### src/rtl/l1d_tlb_if.sv
// Walker response type and the L1D-side request/response interface of l1d_tlb.
// The L1D drives through the master modport and the TLB sits on the slave modport.
package l1d_tlb_pkg;
    typedef struct packed {
        logic [63:0] paddr;
        logic        fault;
        logic        dirty;
        logic        readable;
        logic        writable;
        logic        executable;
        logic        user;
        logic [1:0]  pgsize;
    } page_walk_rsp_t;
endpackage

interface l1d_tlb_if;
    logic        req_valid;
    logic        req_ready;
    logic [63:0] req_va;
    logic        req_store;
    logic        rsp_valid;
    logic [63:0] rsp_pa;
    logic        rsp_fault;
    logic        rsp_hit;

    modport master (
        output req_valid, req_va, req_store,
        input  req_ready, rsp_valid, rsp_pa, rsp_fault, rsp_hit
    );

    modport slave (
        input  req_valid, req_va, req_store,
        output req_ready, rsp_valid, rsp_pa, rsp_fault, rsp_hit
    );
endinterface

### src/rtl/l1d_tlb.sv
// Fully associative Sv39 data-side TLB (4K/2M/1G) in front of the page-table walker.
// Optional hit/miss statistics counters are built only when TLB_STATS_EN is defined.
module l1d_tlb
    import l1d_tlb_pkg::*;
#(
    parameter int N_ENTRIES = 8
) (
    input  logic           clk,
    input  logic           reset,
    input  logic           clear_tlb,
    l1d_tlb_if.slave       l1d,
    output logic           walk_req,
    output logic [63:0]    walk_va,
    input  logic           walk_rsp_valid,
    input  page_walk_rsp_t walk_rsp,
    output logic [31:0]    hit_count,
    output logic [31:0]    miss_count
);
    localparam int IDX_W = $clog2(N_ENTRIES);

    localparam logic [2:0] IDLE      = 3'd0;
    localparam logic [2:0] LOOKUP    = 3'd1;
    localparam logic [2:0] WALK      = 3'd2;
    localparam logic [2:0] WALK_DONE = 3'd3;
    localparam logic [2:0] RESP      = 3'd4;

    function automatic logic vpn_match(input logic [26:0] vpn, input logic [1:0] pgsize,
                                       input logic [26:0] va_vpn);
        case (pgsize)
            2'd0:    return vpn[26:18] == va_vpn[26:18];
            2'd1:    return vpn[26:9] == va_vpn[26:9];
            default: return vpn == va_vpn;
        endcase
    endfunction

    function automatic logic [63:0] compose_pa(input logic [43:0] ppn, input logic [1:0] pgsize,
                                               input logic [29:0] va_lo);
        case (pgsize)
            2'd0:    return {8'd0, ppn[43:18], va_lo[29:0]};
            2'd1:    return {8'd0, ppn[43:9], va_lo[20:0]};
            default: return {8'd0, ppn, va_lo[11:0]};
        endcase
    endfunction

    function automatic logic perm_fault(input logic store, input logic readable, input logic writable);
        return (store & ~writable) | (~store & ~readable);
    endfunction

    function automatic logic [31:0] sat_inc(input logic [31:0] v);
        return (v == 32'hFFFF_FFFF) ? v : v + 32'd1;
    endfunction

    logic [2:0]           state;
    logic [IDX_W-1:0]     repl_ptr;
    logic                 drop_fill;
    logic [63:0]          rsp_pa_q;
    logic                 rsp_fault_q;
    logic                 rsp_hit_q;

    logic [63:0]          va_q;
    logic                 store_q;
    logic                 refill_same;
    logic [IDX_W-1:0]     refill_idx;

    logic [N_ENTRIES-1:0] ent_valid;
    logic [26:0]          ent_vpn    [N_ENTRIES];
    logic [43:0]          ent_ppn    [N_ENTRIES];
    logic [1:0]           ent_pgsize [N_ENTRIES];
    logic [N_ENTRIES-1:0] ent_r;
    logic [N_ENTRIES-1:0] ent_w;
    logic [N_ENTRIES-1:0] ent_d;

    logic                 lkp_match;
    logic [IDX_W-1:0]     lkp_idx;

    always_comb begin
        lkp_match = 1'b0;
        lkp_idx   = '0;
        for (int i = 0; i < N_ENTRIES; i++) begin
            if (ent_valid[i] && vpn_match(ent_vpn[i], ent_pgsize[i], va_q[38:12])) begin
                lkp_match = 1'b1;
                lkp_idx   = IDX_W'(i);
            end
        end
    end

    logic             canonical;
    logic             dirty_miss;
    logic             tlb_hit;
    logic [63:0]      walk_pa;
    logic             walk_flt;
    logic             fill_en;
    logic [IDX_W-1:0] fill_idx;

    assign canonical  = (&va_q[63:38]) | ~(|va_q[63:38]);
    // A store to a clean writable page must re-walk so the walker can set D.
    assign dirty_miss = store_q & ent_w[lkp_idx] & ~ent_d[lkp_idx];
    assign tlb_hit    = lkp_match & ~dirty_miss;
    assign walk_pa    = compose_pa(walk_rsp.paddr[55:12], walk_rsp.pgsize, va_q[29:0]);
    assign walk_flt   = walk_rsp.fault | perm_fault(store_q, walk_rsp.readable, walk_rsp.writable);
    assign fill_en    = (state == WALK) & walk_rsp_valid & ~walk_rsp.fault & ~drop_fill & ~clear_tlb;
    assign fill_idx   = refill_same ? refill_idx : repl_ptr;

    always_ff @(posedge clk) begin
        if (reset) begin
            state       <= IDLE;
            repl_ptr    <= '0;
            drop_fill   <= 1'b0;
            ent_valid   <= '0;
            rsp_pa_q    <= '0;
            rsp_fault_q <= 1'b0;
            rsp_hit_q   <= 1'b0;
            walk_req    <= 1'b0;
            walk_va     <= '0;
        end else begin
            walk_req <= 1'b0;
            case (state)
                IDLE: begin
                    if (l1d.req_valid)
                        state <= LOOKUP;
                end
                LOOKUP: begin
                    if (!canonical) begin
                        rsp_pa_q    <= '0;
                        rsp_fault_q <= 1'b1;
                        rsp_hit_q   <= 1'b0;
                        state       <= RESP;
                    end else if (tlb_hit) begin
                        rsp_pa_q    <= compose_pa(ent_ppn[lkp_idx], ent_pgsize[lkp_idx], va_q[29:0]);
                        rsp_fault_q <= perm_fault(store_q, ent_r[lkp_idx], ent_w[lkp_idx]);
                        rsp_hit_q   <= 1'b1;
                        state       <= RESP;
                    end else begin
                        walk_req  <= 1'b1;
                        walk_va   <= va_q;
                        drop_fill <= 1'b0;
                        state     <= WALK;
                    end
                end
                WALK: begin
                    if (clear_tlb)
                        drop_fill <= 1'b1;
                    if (walk_rsp_valid) begin
                        rsp_pa_q    <= walk_rsp.fault ? '0 : walk_pa;
                        rsp_fault_q <= walk_flt;
                        rsp_hit_q   <= 1'b0;
                        state       <= WALK_DONE;
                        if (fill_en && !refill_same)
                            repl_ptr <= repl_ptr + IDX_W'(1);
                    end
                end
                WALK_DONE: state <= RESP;
                RESP:      state <= IDLE;
                default:   state <= IDLE;
            endcase

            // Invalidation wins over a fill landing in the same cycle.
            if (clear_tlb)
                ent_valid <= '0;
            else if (fill_en)
                ent_valid[fill_idx] <= 1'b1;
        end
    end

    always_ff @(posedge clk) begin
        if (state == IDLE && l1d.req_valid) begin
            va_q    <= l1d.req_va;
            store_q <= l1d.req_store;
        end
        if (state == LOOKUP) begin
            refill_same <= lkp_match;
            refill_idx  <= lkp_idx;
        end
        if (fill_en) begin
            ent_vpn[fill_idx]    <= va_q[38:12];
            ent_ppn[fill_idx]    <= walk_rsp.paddr[55:12];
            ent_pgsize[fill_idx] <= walk_rsp.pgsize;
            ent_r[fill_idx]      <= walk_rsp.readable;
            ent_w[fill_idx]      <= walk_rsp.writable;
            ent_d[fill_idx]      <= walk_rsp.dirty;
        end
    end

    assign l1d.req_ready = (state == IDLE);
    assign l1d.rsp_valid = (state == RESP);
    assign l1d.rsp_pa    = rsp_pa_q;
    assign l1d.rsp_fault = rsp_fault_q;
    assign l1d.rsp_hit   = rsp_hit_q;

`ifdef TLB_STATS_EN
    logic [31:0] hit_cnt;
    logic [31:0] miss_cnt;

    always_ff @(posedge clk) begin
        if (reset) begin
            hit_cnt  <= '0;
            miss_cnt <= '0;
        end else begin
            if (state == LOOKUP && canonical && !tlb_hit)
                miss_cnt <= sat_inc(miss_cnt);
            if (state == RESP && rsp_hit_q)
                hit_cnt <= sat_inc(hit_cnt);
        end
    end

    assign hit_count  = hit_cnt;
    assign miss_count = miss_cnt;
`else
    assign hit_count  = '0;
    assign miss_count = '0;
`endif

    logic unused_walk_bits;
    assign unused_walk_bits = ^{walk_rsp.paddr[63:56], walk_rsp.paddr[11:0],
                                walk_rsp.executable, walk_rsp.user};
endmodule

### src/flat_wrapper.sv
// flat-port wrapper written by rule: the top's interface ports become plain ports
module l1d_tlb_flat import l1d_tlb_pkg::*;
#(
    parameter int N_ENTRIES = 8
)
  (clk, reset, clear_tlb, walk_req, walk_va, walk_rsp_valid, walk_rsp, hit_count, miss_count, l1d_req_valid, l1d_req_va, l1d_req_store, l1d_req_ready, l1d_rsp_valid, l1d_rsp_pa, l1d_rsp_fault, l1d_rsp_hit);
  l1d_tlb_if l1d_i ();
  input  logic clk;
  input  logic reset;
  input  logic clear_tlb;
  output logic walk_req;
  output logic [63:0] walk_va;
  input  logic walk_rsp_valid;
  input  page_walk_rsp_t walk_rsp;
  output logic [31:0] hit_count;
  output logic [31:0] miss_count;
  input wire logic [$bits(l1d_i.req_valid)-1:0] l1d_req_valid;
  input wire logic [$bits(l1d_i.req_va)-1:0] l1d_req_va;
  input wire logic [$bits(l1d_i.req_store)-1:0] l1d_req_store;
  output wire logic [$bits(l1d_i.req_ready)-1:0] l1d_req_ready;
  output wire logic [$bits(l1d_i.rsp_valid)-1:0] l1d_rsp_valid;
  output wire logic [$bits(l1d_i.rsp_pa)-1:0] l1d_rsp_pa;
  output wire logic [$bits(l1d_i.rsp_fault)-1:0] l1d_rsp_fault;
  output wire logic [$bits(l1d_i.rsp_hit)-1:0] l1d_rsp_hit;
  assign l1d_i.req_valid = l1d_req_valid;
  assign l1d_i.req_va = l1d_req_va;
  assign l1d_i.req_store = l1d_req_store;
  assign l1d_req_ready = l1d_i.req_ready;
  assign l1d_rsp_valid = l1d_i.rsp_valid;
  assign l1d_rsp_pa = l1d_i.rsp_pa;
  assign l1d_rsp_fault = l1d_i.rsp_fault;
  assign l1d_rsp_hit = l1d_i.rsp_hit;
  l1d_tlb #(.N_ENTRIES(N_ENTRIES)) u_core (.clk(clk), .reset(reset), .clear_tlb(clear_tlb), .l1d(l1d_i), .walk_req(walk_req), .walk_va(walk_va), .walk_rsp_valid(walk_rsp_valid), .walk_rsp(walk_rsp), .hit_count(hit_count), .miss_count(miss_count));
endmodule
### config.mk
export PLATFORM = asap7
export DESIGN_NAME = l1d_tlb_flat
export DESIGN_NICKNAME = d
export VERILOG_FILES = /design/src/rtl/l1d_tlb_if.sv /design/src/rtl/l1d_tlb.sv /design/src/flat_wrapper.sv
export SDC_FILE = /design/constraint.sdc
export NUM_CORES = 1
export LEC_CHECK = 0
export ABC_CLOCK_PERIOD_IN_PS = 1200
export BUFFER_PORTS_ARGS = -buffer_cell BUFx2_ASAP7_75t_R
export CAP_MARGIN = 15
export CORE_ASPECT_RATIO = 1.25
export CORE_UTILIZATION = 45
export CORNER = TC
export DETAILED_ROUTE_END_ITERATION = 16
export PLACE_DENSITY = 0.72
export SETUP_SLACK_MARGIN = 5.0
export SKIP_CTS_REPAIR_TIMING = 1
export SLEW_MARGIN = 20
export SYNTH_ARGS = -nofsm -noshare
export SYNTH_HDL_FRONTEND = slang
export SYNTH_SLANG_ARGS = --single-unit
### constraint.sdc
# times in ps, capacitances in fF
create_clock -name clk -period 1200 [get_ports clk]
set_clock_uncertainty 5 [all_clocks]
set_input_delay 120 -clock clk [delete_from_list [all_inputs] [get_ports clk]]
set_output_delay 120 -clock clk [all_outputs]
set_load 2 [all_outputs]
==> impl_metrics.csv, run 1 <==
group,metric,value,unit
route,wl,12590,µm
cts,cts_root_buf,"BUFx8",
timing,period_minus_slack,876.7,ps
cts,htree_levels,2,
setup_path,path_delay_family,"simple AND/OR/NAND/NOR gates",
synthesis,synth.avg_cell_area,0.1329,µm²
route,num_vias,36640,
route,ant_nets,0,
timing,finalSetupTns,0,ps
timing,worst_slew_pin_slew,252.5,ps
placed_design,place_congestion,0.5840,
route,via_per_inst,7.989,
synthesis,synth_area_leader_cell,"DFFHQNx1",
synthesis,netlist_instances,4210,
route,drt-initial-drc-count,854,
synthesis,synth_flop_cell,"DFFHQNx1",
synthesis,ys_seq_area_frac,0.4248,
cts,cts.path.max_buffers,3,
synthesis,syn_area,559.4,µm²
synthesis,synthArstFlopShare,0,
cts,clkTransAtPathRegs,19,ps
global_route,grt_max_degree,143,
setup_path,crit_buf_inv,3,
floorplanning,die_w,33.54,µm
floorplanning,initial_core_util,0.4539,
setup_path,end_kind,"flop",
global_route,grt_pass1_vias,32500,
layout,area_delta_synth_final,4.426,%
pwr,power_density,2760,nW/µm²
placed_design,dp_hpwl,7840,µm
synthesis,synth_warnings,1,
timing,relSlewSlack,0.2110,
cts,worst_skew_pair.late_latency,110,ps
setup_path,crit_path_max_fanout,65,
route,wl_per_cell,2.746,µm
job,max-cap-violations,0,
layout,n_fill_cell,5992,
synthesis,ys_top_cells_by_area,"DFFHQNx1 42%, AO21x1 9.4%, BUFx2 5.6%",
timing,grt_setup_unrepaired,"no",
setup_path,max_stage_delay,133,ps
floorplanning,die_y,41.42,µm
setup_path,arrival,964,ps
placed_design,port-buffer-count,244,
timing,finalHoldViolations,0,
floorplanning,row_count,145,
synthesis,synthDistinctLibCells,44,
pwr,p_leak,0.5747,µW
global_route,grt-ovfl-total,0,
setup_path,timing.reg2reg.setup_slack,323,ps
floorplanning,core,1233,µm²
global_route,grt_pass1_wl,18500,µm
min_path,min_path_type,"in2reg",
synthesis,synth_top_area_frac,0.4248,
outcome,status,"finished clean",
layout,insertedDiodeCount,0,
cts,cts_buffers,44,
timing,whs,27.01,ps
cts,cts.sinks,815,
route,drc_errors,0,
pwr,ir_drop,1.601,mV
timing,maxSlewViolCount,0,
layout,final_nets,4329,
global_route,grt_usage,0.1056,
floorplanning,dieArea,1389,µm²
setup_path,critPathLaunchType,"flop",
synthesis,synth_seq_cells,815,
layout,drive_above_1_share,0.2932,
layout,layout_commonest_cell,"DFFHQNx1",
floorplanning,io_pins,339,
timing,period_share,0.7306,
timing,setup_violations,0,
setup_path,slowest_stage,"NOR2x1",
route,first_pass_iters,4,
setup_path,path_class,"reg2reg",
cts,cts_tree,"built",
setup_path,cp_cell_sequence,"INVx1 > AO22x1 > OR4x1 > OR3x1 > AOI21x1 > AOI211x1 > BUFx3 > NOR2x1 > BUFx3 > AND4x1 > NOR3x1 > AO22x1 > AO222x2 > OA211x2",
timing,fmax,1141,MHz
setup_path,cp.required,1288,ps
layout,layout_common_cells,"815 x DFFHQNx1, 601 x AO21x1, 354 x NOR2x1",
==> through the flow <==
step | utilization | worst slack (ps) | total power [µW] | cells | instance area, µm²
after floorplan | - | 632.6 | 1003 | 4281 | 562.5
after global placement | 0.4565 | 356.2 | 1027 | 4496 | 562.7
after detailed placement | 0.4565 | 348.2 | 1027 | 4496 | 562.7
after CTS | 0.4728 | 338.5 | 1618 | 4578 | 582.7
after global routing | 0.4740 | 302.4 | 1645 | 4586 | 584.2
final | 0.4740 | 323.3 | 1612 | 4586 | 584.2
==> cell type report <==
cell class                      instances  area (µm²)  area share
Tap cell                              363       10.59     0.01812
Clock inverter                         13       2.027    0.003469
Tie cell                               72       3.149    0.005391
Timing Repair Buffer                  304       24.10     0.04126
Multi-Input combinational cell       2671       276.4      0.4732
Inverter                              279       12.23     0.02094
Sequential cell                       815       237.7      0.4068
Clock buffer                           69       17.99     0.03080
==> Yosys cell counts, types with 12 or more instances <==
library cell / count
AO32x1: 32
AO22x1: 12
AND3x1: 67
OR2x2: 18
OA211x2: 180
OA21x2: 191
AOI211x1: 29
XNOR2x2: 172
DFFHQNx1: 815
XOR2x2: 23
AO31x2: 17
AOI21x1: 197
NAND2x1: 276
AO221x1: 20
AO21x1: 602
AOI221x1: 14
INVx1: 279
OR3x1: 112
AND4x1: 55
BUFx2: 428
NOR2x1: 354
AND2x2: 222
==> metal layers <==
layer | track usage | wire length (µm) | vias up | part of all wire
M1 | - | - | 13950 | -
M2 | 0.2545 | 4880 | 20340 | 0.39
M3 | 0.2128 | 6042 | 2061 | 0.48
M4 | 0.02211 | 1259 | 275 | 0.10
M5 | 0.02511 | 409 | 4 | 0.032
M6 | 0 | 0 | 0 | 0
M7 | 0 | 0 | - | 0
==> sequential cells by signal, summed over array words and instances, names as in the netlist <==
signal                flops
u_core.ent_ppn          352
u_core.ent_vpn          216
u_core.va_q              64
u_core.walk_va           64
u_core.l1d.rsp_pa        56
u_core.ent_pgsize        16
u_core.ent_d              8
u_core.ent_r              8
u_core.ent_valid          8
u_core.ent_w              8
u_core.refill_idx         3
u_core.repl_ptr           3
u_core.state              3
u_core.drop_fill          1
u_core.l1d.rsp_fault      1
u_core.l1d.rsp_hit        1
u_core.refill_same        1
u_core.store_q            1
u_core.walk_req           1
==> worst register-to-register path, stage by stage, from the launching register on <==
cell and delay, ps:
DFFHQNx1 108, INVx1 88, AO22x1 55, OR4x1 39, OR3x1 35, AOI21x1 18, AOI211x1 29, BUFx3 61
NOR2x1 193, BUFx3 64, AND4x1 42, NOR3x1 16, AO22x1 33, AO222x2 44, OA211x2 33
==> logic make-up after synthesis <==
family                 synth area share
buffers and inverters           0.08098
flip-flops                       0.4248
AO/OA/AOI/OAI                    0.2567
AND/OR/NAND/NOR                  0.1812
other                        0.00007819
XOR/XNOR                        0.05622
==> final timing paths <==
path                                          from               endpoint  cells past startpoint
worst min register to register  u_core.walk_va[52]     u_core.walk_va[52]                      1
worst max-delay path               u_core.va_q[20]  u_core.l1d.rsp_pa[19]                     14
worst min-delay path                l1d_req_va[62]        u_core.va_q[62]                      2
worst max register to register     u_core.va_q[20]  u_core.l1d.rsp_pa[19]                     14
==> report_power, final <==
part | internal, µW | total [µW] | switching (µW) | leakage (µW)
Combinational | 73.9 | 146 | 71.8 | 0.369
Clock | 320 | 612 | 292 | 0.0296
Sequential | 826 | 854 | 27.5 | 0.176
Total | 1220 | 1610 | 391 | 0.575
Note: power is estimated with default switching activity, not from simulation.
==> inputs of run 2 (changes only) <==
- ABC_CLOCK_PERIOD_IN_PS: 1200 -> 850
- clock period: 1200 -> 850 ps (I/O delays scaled with it)
==> run 2 against run 1 <==
  * Via count grew 0.76%
  * Global-route usage is essentially flat
  * Wire length is essentially flat
  * Core utilization increased by 0.43 points
  * Non-clock buffer count grew 64
  * Sequential cell count unchanged
  * Sequential share of layout area shrank 0.37 points
  * Clock power up 41%
  * First-iteration DRC count up 8.3%
  * Sequential power increased by 42%
  * Final cell count rose by 1.3%
  * Register-to-register slack worse by 230 ps
==> impl_metrics.csv, run 2 (synthesized netlist as in run 1, its figures left out) <==
group,metric,value,unit
setup_path,timing.reg2reg.setup_slack,97,ps
setup_path,critPathLaunchType,"flop",
global_route,grt_max_degree,113,
pwr,p_leak,0.5832,µW
timing,finalSetupTns,0,ps
layout,layout_common_cells,"815 x DFFHQNx1, 601 x AO21x1, 354 x NOR2x1",
cts,clkTransAtPathRegs,19,ps
setup_path,cp_common_cell,"OR4x1",
route,num_vias,36920,
setup_path,end_kind,"flop",
cts,cts.sinks,815,
route,wl_per_cell,2.711,µm
pwr,power_density,3863,nW/µm²
route,dr_wl_m4,1400,µm
placed_design,port-buffer-count,244,
floorplanning,initial_core_util,0.4539,
layout,largest_reg_flops,352,
layout,drive_above_1_share,0.3032,
setup_path,path_delay_family,"compound AO/OA/AOI/OAI gates",
floorplanning,io_pins,339,
layout,largestRegisters,"u_core.ent_ppn (352), u_core.ent_vpn (216)",
setup_path,crit_buf_inv,1,
setup_path,max_stage_delay,110,ps
timing,setup_violations,0,
route,wl,12600,µm
floorplanning,row_count,145,
layout,insertedDiodeCount,0,
layout,fin_area,589.5,µm²
route,drt-initial-drc-count,925,
floorplanning,die_y,41.42,µm
timing,grt_setup_unrepaired,"no",
placed_design,place_congestion,0.5788,
route,ant_nets,0,
cts,worst_skew_pair.late_latency,106,ps
placed_design,dp_hpwl,8046,µm
setup_path,arrival,833,ps
layout,n_fill_cell,5901,
route,wl_m2,4710,µm
setup_path,cp.required,930,ps
timing,period_minus_slack,753.2,ps
timing,fmax,1328,MHz
timing,period_share,0.8861,
layout,layout_commonest_cell,"DFFHQNx1",
floorplanning,core,1233,µm²
pwr,ir_drop,2.280,mV
global_route,grt_pass1_vias,32630,
cts,cts.path.max_buffers,3,
setup_path,path_class,"reg2reg",
placed_design,postPlaceCellArea,566.0,µm²
job,max-cap-violations,0,
floorplanning,dieArea,1389,µm²
cts,cts_tree,"built",
outcome,status,"finished clean",
global_route,grt_pass1_wl,18510,µm
setup_path,crit_path_max_fanout,66,
cts,cts_root_buf,"BUFx8",
layout,largest_register,"u_core.ent_ppn",
pwr,report.power.total,2277,µW
timing,maxSlewViolCount,0,
route,m3_length,6073,µm
timing,relSlewSlack,0.1518,
layout,final_nets,4392,
min_path,min_path_type,"in2reg",
route,first_pass_iters,6,
setup_path,cp_cell_sequence,"XOR2x1 > OR4x1 > OA33x2 > OR4x1 > AOI21x1 > AOI211x1 > BUFx6f > OAI21x1 > AO221x1 > AOI22x1 > OR4x2 > NAND2x2 > OA211x2",
setup_path,slowest_stage,"DFFHQNx1",
cts,htree_levels,2,
timing,worst_slew_pin_slew,271.4,ps
global_route,grt_usage,0.1052,
global_route,grt-ovfl-total,0,
cts,cts_buffers,43,
route,via_per_inst,7.944,
timing,finalHoldViolations,0,
floorplanning,die_w,33.54,µm
layout,area_delta_synth_final,5.382,%
route,drc_errors,0,
[run 2: changes by cell type in the layout (fill, tap and decap cells not counted), sizes merged]
cell	previous run	this run
CKINVDC	3	2
BUF	373	434
INV	289	290
[run 2: path summary, 6_finish.rpt]
| kind | cells after the start | to | start |
|---|---|---|---|
| setup / recovery | 13 | u_core.l1d.rsp_pa[44] | u_core.va_q[26] |
| hold / removal | 3 | u_core.va_q[33] | l1d_req_va[33] |
| setup reg to reg | 13 | u_core.l1d.rsp_pa[44] | u_core.va_q[26] |
| hold reg to reg | 1 | u_core.walk_va[59] | u_core.walk_va[59] |
[run 2: worst register-to-register path: stages, from the launching register on]
cell and delay [ps]:
DFFHQNx1 110, XOR2x1 48, OR4x1 44, OA33x2 39, OR4x1 44, AOI21x1 20, AOI211x1 25, BUFx6f 39
OAI21x1 84, AO221x1 50, AOI22x1 17, OR4x2 54, NAND2x2 87, OA211x2 70
[run 2: cell type report]
class / count / area (µm²) / area share
Multi-Input combinational cell: 2671 / 276.4 / 0.4689
Sequential cell: 815 / 237.7 / 0.4031
Inverter: 279 / 12.23 / 0.02075
Tap cell: 363 / 10.59 / 0.01796
Timing Repair Buffer: 368 / 29.90 / 0.05073
Clock buffer: 66 / 17.74 / 0.03010
Tie cell: 72 / 3.149 / 0.005342
Clock inverter: 13 / 1.823 / 0.003092
[run 2: routing by layer]
| metal | global-route usage | up-vias | part of all wire |
|---|---|---|---|
| M1 | - | 14080 | - |
| M2 | 0.2471 | 20430 | 0.37 |
| M3 | 0.2140 | 2129 | 0.48 |
| M4 | 0.02847 | 277 | 0.11 |
| M5 | 0.02291 | 4 | 0.032 |
| M6 | 0 | 0 | 0.00048 |
| M7 | 0 | - | 0 |
[run 2: power by group]
part	internal (µW)	switching, µW	total [µW]
registers	1170	41.8	1210
logic	109	99.9	210
clock network	449	411	860
[run 2: through the flow]
stage / std cells / utilization / setup slack [ps] / hold WS [ps]
4_1_cts: 4595 / 0.4751 / 110.0 / -14.63
5_1_grt: 4647 / 0.4783 / 78.21 / 0.05940
3_5_place_dp: 4516 / 0.4592 / 115.2 / 48.87
6_report: 4647 / 0.4783 / 96.82 / 6.798
2_1_floorplan: 4281 / - / 282.6 / 46.32
3_3_place_gp: 4508 / 0.4578 / 124.2 / 48.02
